File: config.mk
export PLATFORM = ihp-sg13g2
export DESIGN_NAME = ff_bank
export DESIGN_NICKNAME = d
export VERILOG_FILES = /design/src/rtl/ff_bank.sv
export SDC_FILE = /design/constraint.sdc
export NUM_CORES = 1
export LEC_CHECK = 0
export ABC_AREA = 1
export BUFFER_PORTS_ARGS = -buffer_cell sg13g2_buf_2
export CAP_MARGIN = 20
export CELL_PAD_IN_SITES_DETAIL_PLACEMENT = 2
export CELL_PAD_IN_SITES_GLOBAL_PLACEMENT = 2
export CORE_MARGIN = 30
export CORE_UTILIZATION = 25
export DETAILED_ROUTE_END_ITERATION = 10
export PLACE_DENSITY_LB_ADDON = 0.1
export SETUP_SLACK_MARGIN = 0.1
export SLEW_MARGIN = 20
export SYNTH_ARGS = -nofsm -noshare
export SYNTH_HDL_FRONTEND = slang
export SYNTH_SLANG_ARGS = --single-unit
File: constraint.sdc
create_clock -name clk -period 0.8 [get_ports clk]
set_input_delay 0.04 -clock clk [delete_from_list [all_inputs] [get_ports clk]]
set_output_delay 0.04 -clock clk [all_outputs]
set_load 0.01 [all_outputs]
File: src/rtl/ff_bank.sv
// Purpose     : WIDTH-channel flip-flop bank with run-time SR/JK/D/T function, parallel load, sticky SR 1-1 flags.
// Latency     : 1 cycle; inputs sampled at a rising clk edge appear on q/err/illegal_cnt right after that edge.
// Backpressure: none; every channel accepts one operation per cycle.
//
// Ports:
//   clk, rst       rising-edge clock; asynchronous active-high reset (q, err, illegal_cnt -> 0)
//   en             function enable; low = all channels hold
//   load, load_val synchronous parallel load, overrides en/mode, no illegal detection
//   mode           00 SR, 01 JK, 10 D, 11 T (shared by all channels)
//   a, b           per channel s/r (SR), j/k (JK), d (D), t (T); b ignored in D/T
//   clr_err        synchronous clear of err and illegal_cnt (a same-cycle event wins)
//   q              registered channel state
//   err            sticky per-channel SR 1-1 flag
//   illegal_cnt    saturating count of cycles with at least one SR 1-1 event
//
// Build option: define FF_BANK_ILLEGAL_CNT_EN to build the illegal_cnt counter;
// otherwise illegal_cnt is tied to 0 and no counter flops exist.

module ff_bank #(
    parameter int WIDTH       = 8,
    parameter int SR11_POLICY = 0,
    parameter int CNT_W       = 8
) (
    input  logic             clk,
    input  logic             rst,
    input  logic             en,
    input  logic             load,
    input  logic [WIDTH-1:0] load_val,
    input  logic [1:0]       mode,
    input  logic [WIDTH-1:0] a,
    input  logic [WIDTH-1:0] b,
    input  logic             clr_err,
    output logic [WIDTH-1:0] q,
    output logic [WIDTH-1:0] err,
    output logic [CNT_W-1:0] illegal_cnt
);

    localparam logic [1:0] MODE_SR = 2'b00;
    localparam logic [1:0] MODE_JK = 2'b01;
    localparam logic [1:0] MODE_D  = 2'b10;
    localparam logic [1:0] MODE_T  = 2'b11;

    // Reject unsupported configurations at elaboration time.
    generate
        if (SR11_POLICY < 0 || SR11_POLICY > 2) begin : g_bad_policy
            $error("ff_bank: SR11_POLICY must be 0, 1 or 2");
        end
        if (WIDTH < 1 || WIDTH > 64) begin : g_bad_width
            $error("ff_bank: WIDTH must be in 1..64");
        end
        if (CNT_W < 2 || CNT_W > 16) begin : g_bad_cnt_w
            $error("ff_bank: CNT_W must be in 2..16");
        end
    endgenerate

    logic [WIDTH-1:0] q_nxt;
    logic [WIDTH-1:0] ill_vec;   // channels with an SR 1-1 event this cycle

    always_comb begin
        q_nxt   = q;
        ill_vec = '0;
        if (load) begin
            q_nxt = load_val;
        end else if (en) begin
            for (int i = 0; i < WIDTH; i++) begin
                case (mode)
                    MODE_SR: begin
                        case ({a[i], b[i]})
                            2'b01:   q_nxt[i] = 1'b0;
                            2'b10:   q_nxt[i] = 1'b1;
                            2'b11: begin
                                // Flag the event regardless of how the policy resolves q.
                                ill_vec[i] = 1'b1;
                                if (SR11_POLICY == 1)
                                    q_nxt[i] = 1'b1;
                                else if (SR11_POLICY == 2)
                                    q_nxt[i] = 1'b0;
                                else
                                    q_nxt[i] = q[i];
                            end
                            default: q_nxt[i] = q[i];
                        endcase
                    end
                    MODE_JK: begin
                        case ({a[i], b[i]})
                            2'b01:   q_nxt[i] = 1'b0;
                            2'b10:   q_nxt[i] = 1'b1;
                            2'b11:   q_nxt[i] = ~q[i];
                            default: q_nxt[i] = q[i];
                        endcase
                    end
                    MODE_D:  q_nxt[i] = a[i];
                    MODE_T:  q_nxt[i] = q[i] ^ a[i];
                    default: q_nxt[i] = q[i];
                endcase
            end
        end
    end

    always_ff @(posedge clk or posedge rst) begin
        if (rst) begin
            q   <= '0;
            err <= '0;
        end else begin
            q   <= q_nxt;
            // Clear first, then OR in new events so a same-cycle event survives the clear.
            err <= (clr_err ? '0 : err) | ill_vec;
        end
    end

`ifdef FF_BANK_ILLEGAL_CNT_EN
    localparam logic [CNT_W-1:0] CNT_MAX = '1;

    logic [CNT_W-1:0] cnt_base;
    logic [CNT_W-1:0] cnt_nxt;

    // One increment per cycle with any event, not per channel.
    always_comb begin
        cnt_base = clr_err ? '0 : illegal_cnt;
        cnt_nxt  = cnt_base;
        if ((|ill_vec) && (cnt_base != CNT_MAX))
            cnt_nxt = cnt_base + 1'b1;
    end

    always_ff @(posedge clk or posedge rst) begin
        if (rst)
            illegal_cnt <= '0;
        else
            illegal_cnt <= cnt_nxt;
    end
`else
    assign illegal_cnt = '0;
`endif

endmodule

File: ihp-sg13g2_excerpts/config.mk
# From ihp-sg13g2/config.mk (excerpt)
# A value set with ?= is a default, which the design's own settings replace.
export DONT_USE_CELLS += \
sg13g2_lgcp_1 \
sg13g2_sighold \
sg13g2_slgcp_1 \
sg13g2_dfrbp_2
export MIN_ROUTING_LAYER    ?= Metal2
export MAX_ROUTING_LAYER    ?= Metal5
File: ihp-sg13g2_excerpts/tech.lef
# From ihp-sg13g2/lef/sg13g2_tech.lef (excerpt)
LAYER Metal1
  TYPE ROUTING ;
  DIRECTION HORIZONTAL ;
  PITCH 0.42 ;
  WIDTH 0.16 ;
END Metal1
LAYER Metal2
  TYPE ROUTING ;
  DIRECTION VERTICAL ;
  PITCH 0.48 ;
  WIDTH 0.20 ;
END Metal2
LAYER Metal3
  TYPE ROUTING ;
  DIRECTION HORIZONTAL ;
  PITCH 0.42 ;
  WIDTH 0.20 ;
END Metal3
LAYER Metal4
  TYPE ROUTING ;
  DIRECTION VERTICAL ;
  PITCH 0.48 ;
  WIDTH 0.20 ;
END Metal4
LAYER Metal5
  TYPE ROUTING ;
  DIRECTION HORIZONTAL ;
  PITCH 0.42 ;
  WIDTH 0.20 ;
END Metal5
# From ihp-sg13g2/lef/sg13g2_stdcell.lef (excerpt)
SITE CoreSite
  CLASS CORE ;
  SIZE 0.48 BY 3.78 ;
END CoreSite
File: ihp-sg13g2_excerpts/setRC.tcl
# From ihp-sg13g2/setRC.tcl (excerpt)
# Resistance in kohm and capacitance in pF, per um of wire. Final timing uses extracted values instead.
set_layer_rc -layer Metal2 -resistance 2.53519E-03 -capacitance 1.69121E-04
set_layer_rc -layer Metal3 -resistance 1.54329E-03 -capacitance 1.82832E-04
set_layer_rc -layer Metal4 -resistance 6.31424E-04 -capacitance 1.66454E-04
set_layer_rc -layer Metal5 -resistance 6.84051E-04 -capacitance 8.57431E-05
set_wire_rc -signal -resistance 2.07259E-03 -capacitance 1.73072E-04
set_wire_rc -clock -resistance 2.48603E-03 -capacitance 1.44812E-04
File: ihp-sg13g2_excerpts/cells.lib
/* Parts of the Liberty data used for synthesis and timing (excerpt, values as in the source).
   Cells: for some kinds of gate, the type with the most instances after synthesis. Some cells of
   the worst setup path after layout are included. Delay tables are given for some arcs of that
   path. Other cells, attributes and tables are omitted. */
/* ihp-sg13g2/lib/sg13g2_stdcell_typ_1p20V_25C.lib */
library (sg13g2_stdcell_typ_1p20V_25C) {
  delay_model : table_lookup;
  capacitive_load_unit (1,pf);
  leakage_power_unit : "1pW";
  time_unit : "1ns";
  voltage_unit : "1V";
  nom_temperature : 25;
  nom_voltage : 1.2;
  operating_conditions (sg13g2_stdcell_typ_1p20V_25C) {
    process : 1;
    temperature : 25;
    voltage : 1.2;
  }
  lu_table_template (TIMING_DELAY_7x7ds1) {
    variable_1 : input_net_transition;
    variable_2 : total_output_net_capacitance;
  }
  cell (sg13g2_buf_1) {
    area : 7.2576;
    pin (X) {
      direction : "output";
      function : "A";
      max_capacitance : 0.3;
      timing () {
        related_pin : "A";
        timing_sense : positive_unate;
        timing_type : combinational;
        cell_rise (TIMING_DELAY_7x7ds1) {
          index_1 ("0.0186, 0.0966, 0.174, 0.3294, 0.6408, 1.263, 2.5074");
          index_2 ("0.001, 0.0234, 0.039, 0.0648, 0.108, 0.18, 0.3");
          values ( \
            "0.0497009, 0.115315, 0.158891, 0.230819, 0.350969, 0.551218, 0.884669", \
            "0.0829743, 0.149228, 0.192875, 0.26469, 0.385024, 0.585176, 0.91895", \
            "0.103788, 0.170779, 0.214343, 0.286279, 0.406452, 0.606907, 0.940268", \
            "0.132908, 0.202704, 0.246186, 0.317797, 0.437829, 0.63809, 0.971759", \
            "0.172056, 0.249008, 0.292117, 0.363637, 0.483223, 0.683356, 1.01661", \
            "0.224761, 0.315172, 0.358203, 0.429152, 0.5489, 0.747993, 1.08054", \
            "0.295565, 0.406667, 0.45348, 0.525325, 0.64542, 0.845755, 1.1786" \
          );
        }
      }
    }
    pin (A) {
      direction : "input";
      capacitance : 0.00226339;
    }
  }
  cell (sg13g2_dfrbpq_2) {
    area : 50.8032;
    pin (Q) {
      direction : "output";
      function : "IQ";
      max_capacitance : 0.6;
      timing () {
        related_pin : "CLK";
        timing_sense : non_unate;
        timing_type : rising_edge;
        cell_rise (TIMING_DELAY_7x7ds1) {
          index_1 ("0.0186, 0.0966, 0.174, 0.3294, 0.6408, 1.263, 2.5074");
          index_2 ("0.001, 0.0468, 0.078, 0.1296, 0.216, 0.36, 0.6");
          values ( \
            "0.167479, 0.239245, 0.282804, 0.354412, 0.474129, 0.673521, 1.006", \
            "0.205028, 0.276785, 0.320311, 0.392013, 0.511729, 0.711206, 1.04357", \
            "0.230715, 0.302456, 0.345941, 0.417511, 0.537241, 0.736556, 1.0695", \
            "0.269105, 0.340814, 0.384362, 0.455974, 0.575667, 0.774967, 1.10725", \
            "0.3243, 0.396061, 0.439583, 0.511148, 0.630938, 0.830225, 1.16242", \
            "0.400433, 0.47233, 0.515871, 0.587529, 0.707205, 0.906748, 1.23883", \
            "0.502744, 0.575123, 0.618683, 0.690349, 0.810033, 1.00941, 1.34157" \
          );
        }
      }
    }
    pin (CLK) {
      direction : "input";
      capacitance : 0.00277906;
    }
    pin (D) {
      direction : "input";
      capacitance : 0.00142328;
    }
    pin (RESET_B) {
      direction : "input";
      capacitance : 0.00513072;
    }
    ff (IQ,IQN) {
      clear : "RESET_B'";
      clocked_on : "CLK";
      next_state : "D";
    }
  }
  cell (sg13g2_inv_1) {
    area : 5.4432;
    cell_leakage_power : 63.0032;
    pin (Y) {
      direction : "output";
      function : "!(A)";
      max_capacitance : 0.3;
    }
    pin (A) {
      direction : "input";
      capacitance : 0.00286745;
    }
  }
  cell (sg13g2_nand2_1) {
    area : 7.2576;
    cell_leakage_power : 81.2456;
    pin (Y) {
      direction : "output";
      function : "!(A*B)";
      max_capacitance : 0.3;
      timing () {
        related_pin : "B";
        timing_sense : negative_unate;
        timing_type : combinational;
        cell_rise (TIMING_DELAY_7x7ds1) {
          index_1 ("0.0186, 0.0966, 0.174, 0.3294, 0.6408, 1.263, 2.5074");
          index_2 ("0.001, 0.0234, 0.039, 0.0648, 0.108, 0.18, 0.3");
          values ( \
            "0.0264791, 0.090237, 0.133536, 0.204924, 0.324401, 0.523744, 0.855106", \
            "0.0522366, 0.133473, 0.178013, 0.249646, 0.36911, 0.568743, 0.899858", \
            "0.0659379, 0.1681, 0.217453, 0.29175, 0.411651, 0.610547, 0.942475", \
            "0.0840519, 0.222351, 0.284003, 0.369849, 0.497313, 0.699015, 1.03054", \
            "0.106256, 0.301444, 0.384298, 0.495999, 0.649235, 0.869541, 1.20945", \
            "0.131124, 0.403961, 0.522651, 0.673976, 0.877915, 1.15026, 1.53505", \
            "0.154918, 0.530652, 0.699457, 0.919187, 1.20134, 1.57142, 2.06205" \
          );
        }
      }
    }
    pin (A) {
      direction : "input";
      capacitance : 0.00288593;
    }
    pin (B) {
      direction : "input";
      capacitance : 0.00297812;
    }
  }
  cell (sg13g2_nor2_1) {
    area : 7.2576;
    cell_leakage_power : 82.9235;
    pin (Y) {
      direction : "output";
      function : "!(A+B)";
      max_capacitance : 0.3;
    }
    pin (A) {
      direction : "input";
      capacitance : 0.00304068;
    }
    pin (B) {
      direction : "input";
      capacitance : 0.00291906;
    }
  }
}
[Word-level counts from Yosys, hierarchy flattened]
Cells that the tools add are included.
Operators by class
  eq/ne operators: 43
  reductions and logical operators: 10
  mux-type cells: 45
  bitwise gates (word level): 17
Operators with widths (number)
  $mux 8: 5
  $ne 5x5->1 const B: 8
  $eq 2x2->1 const B: 18
  $ne 4x4->1 const B: 8
  $pmux 1 s4: 8
  $pmux 1 s3: 8
  $reduce_and 3->1: 8
  $eq 2x1->1 const B: 9
  $mux 1: 16
  $pmux 1 s2: 8
  $not 1->1: 8
  $or 8x8->8: 1
  $xor 1x1->1: 8
  $logic_not 2->1: 1
  $reduce_bool 2->1: 1
Word-level totals
  input port bits: 31
  register bits: 16

[Depth between registers and ports, before layout]
  depth after elaboration: 6
  depth in mapped cells: 8
  gate-level depth less buffers: 7

[Worst setup path after synthesis]
No wires, ideal clock.
  path kind: register -> register
  start point: register q[6]
  end point: register q[6]
  buffers on the path: 0
  stages on the path, launching flop included: 8
  arrival time: 0.507 ns
  slack: 0.173 ns
  clock period less this slack: 0.627 ns
  cells stage by stage: dfrbpq_1 > nand2_1 > nand2_1 > nand2_1 > nand2_1 > nand2_1 > nand2_1 > nand2_1
On the way
  cells in the longest elaborated chain, start to end: 5
RTL lines
  from (decl): RTL line 33  | output logic [WIDTH-1:0] q,
  from (signal assigned): RTL line 105  | q <= q_nxt;
  $not 1->1: RTL line 88  | 2'b11: q_nxt[i] = ~q[i];
  $pmux 1 s3: RTL line 85  | case ({a[i], b[i]})
  $pmux 1 s4 (*): RTL line 66  | case (mode)
  $mux 8 (*): RTL line 64  | end else if (en) begin
  $mux 8 (*): RTL line 62  | if (load) begin
Mark *: on every way between the ends. The rest lies on a longest branch, timed or not. The select of a mux whose other input is x is not followed.
A chain may end at the register's enable or synchronous reset.

[Worst setup path after layout]
  start point: register q[3]
  end point: register q[3]
Same word-level chain as after synthesis.

[Cells and area after synthesis, for the excerpt's cell types]
Instances and area
  nand2_1: number 80, area of all instances 580.6 µm²
  nor2_1: number 37, area of all instances 268.5 µm²
  inv_1: number 20, area of all instances 108.9 µm²
  buf_1: number 9, area of all instances 65.3 µm²
  other types (13): number 88, area of all instances 1457.0 µm²
  total: number 234, area of all instances 2480.3 µm²

[Worst setup path after layout, arc by arc]
Extracted parasitics: loads include the wires, and delays are computed at the effective capacitance, not at the whole load.
Launch
  path kind: register -> register
  clock arrival at the launching flip-flop: 0.1851 ns
Arc by arc
  dfrbpq_2: timing arc CLK to Q, transitions rise to rise, input wire delay 0.0000 ns, input slew 0.0410 ns, output load 0.0229 pF, arc delay 0.2125 ns, arrival at the output 0.3976 ns
  buf_1: timing arc A to X, transitions rise to rise, input wire delay 0.0002 ns, input slew 0.0583 ns, output load 0.0082 pF, arc delay 0.0878 ns, arrival at the output 0.4855 ns
  nand3_1: timing arc C to Y, transitions rise to fall, input wire delay 0.0001 ns, input slew 0.0431 ns, output load 0.0033 pF, arc delay 0.0794 ns, arrival at the output 0.5651 ns
  nand3_1: timing arc B to Y, transitions fall to rise, input wire delay 0.0000 ns, input slew 0.0551 ns, output load 0.0044 pF, arc delay 0.0531 ns, arrival at the output 0.6182 ns
  nand2_1: timing arc B to Y, transitions rise to fall, input wire delay 0.0000 ns, input slew 0.0481 ns, output load 0.0045 pF, arc delay 0.0596 ns, arrival at the output 0.6778 ns
  nand2_1: timing arc B to Y, transitions fall to rise, input wire delay 0.0000 ns, input slew 0.0431 ns, output load 0.0045 pF, arc delay 0.0452 ns, arrival at the output 0.7231 ns
  nand2_1: timing arc A to Y, transitions rise to fall, input wire delay 0.0000 ns, input slew 0.0353 ns, output load 0.0022 pF, arc delay 0.0403 ns, arrival at the output 0.7634 ns
At the end point
  arrival time: 0.7634 ns
  required time: 0.8735 ns
  slack: 0.1100 ns

==> implementation parameters <==
Parameter                              Value

Outcome
  Status    complete, no violations

Timing
  Worst-case hold slack    0.0898 ns
  Setup repair after global routing missed its margin    yes
  Post-layout min period    0.690 ns
  Ratio of final minimum period to clock period    86.2%
  Final hold violation count    0
  Max Clk Rate    1450 MHz
  Layout Skew    0 ns
  Number of max-fanout violations in the final report    0
  Least-Margin Pin Slew    0.186 ns
  Number of failing setup endpoints in the final timing report    0
  Worst slew slack as a fraction of its limit    92.6%
  Final Max Slew Viols    0
  TNS Setup    0 ns

Global routing
  Layer carrying the most global-route usage    Metal2
  Largest net degree at the start of global routing    9
  Total global-route track usage    4.42%
  Congestion Overflow GR    0
  First-pass GRT wire length    12400 um
  Antenna violations before repair    0
  Metal3 track demand over resource in global routing    6.50%
  Via count of the first global-routing pass    1756
  GR Metal2 Demand/Resource    11.8%
  Global Route Metal4 Usage    0%

Synth
  Post-synthesis register bit count    16
  Warnings, synthesis    1
  Mapped cell area    2480 um2
  Leading area contributor after synthesis    dfrbpq_1
  Most numerous cell types in the synthesized netlist    nand2_1 (80), nor2_1 (37), nand3_1 (23), inv_1 (20)
  Post-synthesis instance total    234
  Unique cell type count in the Yosys netlist    17
  Leading register cell type out of synthesis    dfrbpq_1
  Post-Syn Area per Cell    10.6 um2
  Sequential-to-total area share from yosys stat    31.6%
  Share of the synthesized area in the top cell type    31.6%
  Cell types occupying the most area after synthesis    dfrbpq_1 (32%), nand2_1 (23%), nor2_1 (11%), nand3_1 (8.4%), o21ai_1 (5.9%)
  Cell with the most instances after synthesis    nand2_1

Pwr
  Overall power after layout    2.15 mW
  Leakage component of the power    404 nW
  PD cells    658 nW/um2
  Largest vdd supply drop    11.2 mV

Clock network
  CTS H-tree depth    2
  CTS clock-pin slew for the worst setup and hold paths    0.04 ns
  Source-to-sink clock delay at the later pin of the worst-skew pair    0.18 ns
  TritonCTS clock tree    built
  Clock Path Buffers    2
  Hold buffers post-CTS    0
  Clk sink count    16
  Root Buffer    buf_4
  Total clock buffers created by CTS    5

Finish
  Post-Route Utilization    33.5%
  Number of non-filler instances in the completed layout    315
  Area added between synthesis and finish    31.9%
  Diode insertion count for antenna repair    0
  NumNets Final    348
  Fraction of layout cells with a size suffix above 1    26.3%

Routing
  WL Metal3    3340 um
  Final routed wirelength across all metal layers    8440 um
  Total length of routed Metal4 wires    0 um
  Antenna-violating nets left    0
  Detailed-route DRC error count    0
  Drt initial violations    49
  Per-cell routed wire length    26.8 um
  Routed Metal2 length    5100 um
  Vias per inst    5.01
  Pre-antenna DRT Iters    4
  Via total after detailed routing    1578

Critical path
  Worst Setup Start Kind    register
  Data arrival time of the critical path    0.76 ns
  Endpoint kind of the worst setup timing path    register
  Biggest fanout along the worst timing path    4
  Beginning of the critical path    q[3]
  Beginning of the worst register-to-register path    q[3]
  WS Path Type    register to register
  Worst path bufs/invs    1
  Slowest library cell on the worst path    dfrbpq_2
  Cell Chain, Critical Path    buf_1 -> nand3_1 -> nand3_1 -> nand2_1 -> nand2_1 -> nand2_1
  Peak per-stage delay on the critical path    0.21 ns
  CP required    0.87 ns
  Cell class contributing the biggest share of worst-path delay    simple AND/OR/NAND/NOR gates
  Most prevalent standard cell on the critical path    nand2_1

Hold path
  Class of the tightest hold or removal check    input pin to register
  Hold Startpoint    clr_err

Place
  Dpl cells    298
  Number of buffers inserted by port buffering    46
  Weighted congestion at the end of routability-driven global placement    0.504
  HPWL reported at the end of detailed placement    6930 um

Die
  Width of the die    160 um
  Initial core utilization    25.4%
  Top-level port count    55
  Height of the die    160 um
  Well-tap cell count    0
  Standard cell core area    9770 um2
  Die outline area    25500 um2
  # rows    26

Run
  Total of max-cap violations    0
[metrics by stage]
step                setup WS, ns  instance area (um2)
floorplan                  0.173                 2530
global placement        -0.00480                 3080
detailed placement       -0.0191                 3080
CTS                        0.103                 3160
global route              0.0444                 3270
finish                     0.110                 3270
[metal layers]
metal   share of wire (%)  vias to the layer above
Metal1                  -                      891
Metal2                 60                      687
Metal3                 40                        0
Metal4                  0                        0
Metal5                  0                        -
[path summary, 6_finish.rpt]
check | depth (start not counted) | endpoint | slack (ns)
max | 6 | q[3] | 0.11
min | 2 | err[2] | 0.09
max reg2reg | 6 | q[3] | 0.11
min reg2reg | 2 | err[6] | 0.29
max in group asynchronous | 3 | err[5] | 0.48
min in group asynchronous | 2 | q[3] | 0.14
[worst reg2reg max path: stages (launching register included)]
cell and delay (ns):
dfrbpq_2 0.21, buf_1 0.09, nand3_1 0.08, nand3_1 0.05, nand2_1 0.06, nand2_1 0.05, nand2_1 0.04
[sequential cells by signal (all words and copies together) (netlist names)]
register / cells
q: 8
err: 8
[power by group]
part	internal, mW	switching [mW]
logic	0.219	0.267
registers	1.17	0.0502
clock network	0.230	0.216
[final cells by class]
cell class / count / area, um2
Multi-Input combinational cell: 182 / 1460
Sequential cell: 16 / 798
Clock buffer: 5 / 72.6
Timing Repair Buffer: 83 / 762
Tie cell: 8 / 58.1
Inverter: 21 / 122
Fill cell: 756 / 6490
[cell usage in the layout, fill, tap and decap left out, drive strengths merged]
master / instances
nor2: 38
nand2: 81
nand2b: 8
inv: 21
dfrbpq: 16
nor2b: 4
o21ai: 16
nand3: 23
tielo: 8
nor3: 12
buf: 88
[repair_timing]
| action | CTS | global route |
|---|---|---|
| gates cloned | 0 | 0 |
| resized for setup | 5 | 9 |
| setup buffers | 0 | 12 |
| setup endpoints to repair | 5 | 8 |
| pin swaps | 0 | 9 |
[cell families (layout without fill, tap and decap cells)]
group	count (synthesis)	in the layout	share of synthesized area, %
AND/OR/NAND/NOR	166	166	52.5
buffers and inverters	35	109	9.73
AO/OA/AOI/OAI	16	16	5.85
flip-flops	16	16	31.6
other	1	8	0.293
No activity file was read; power rests on OpenSTA's default activity.
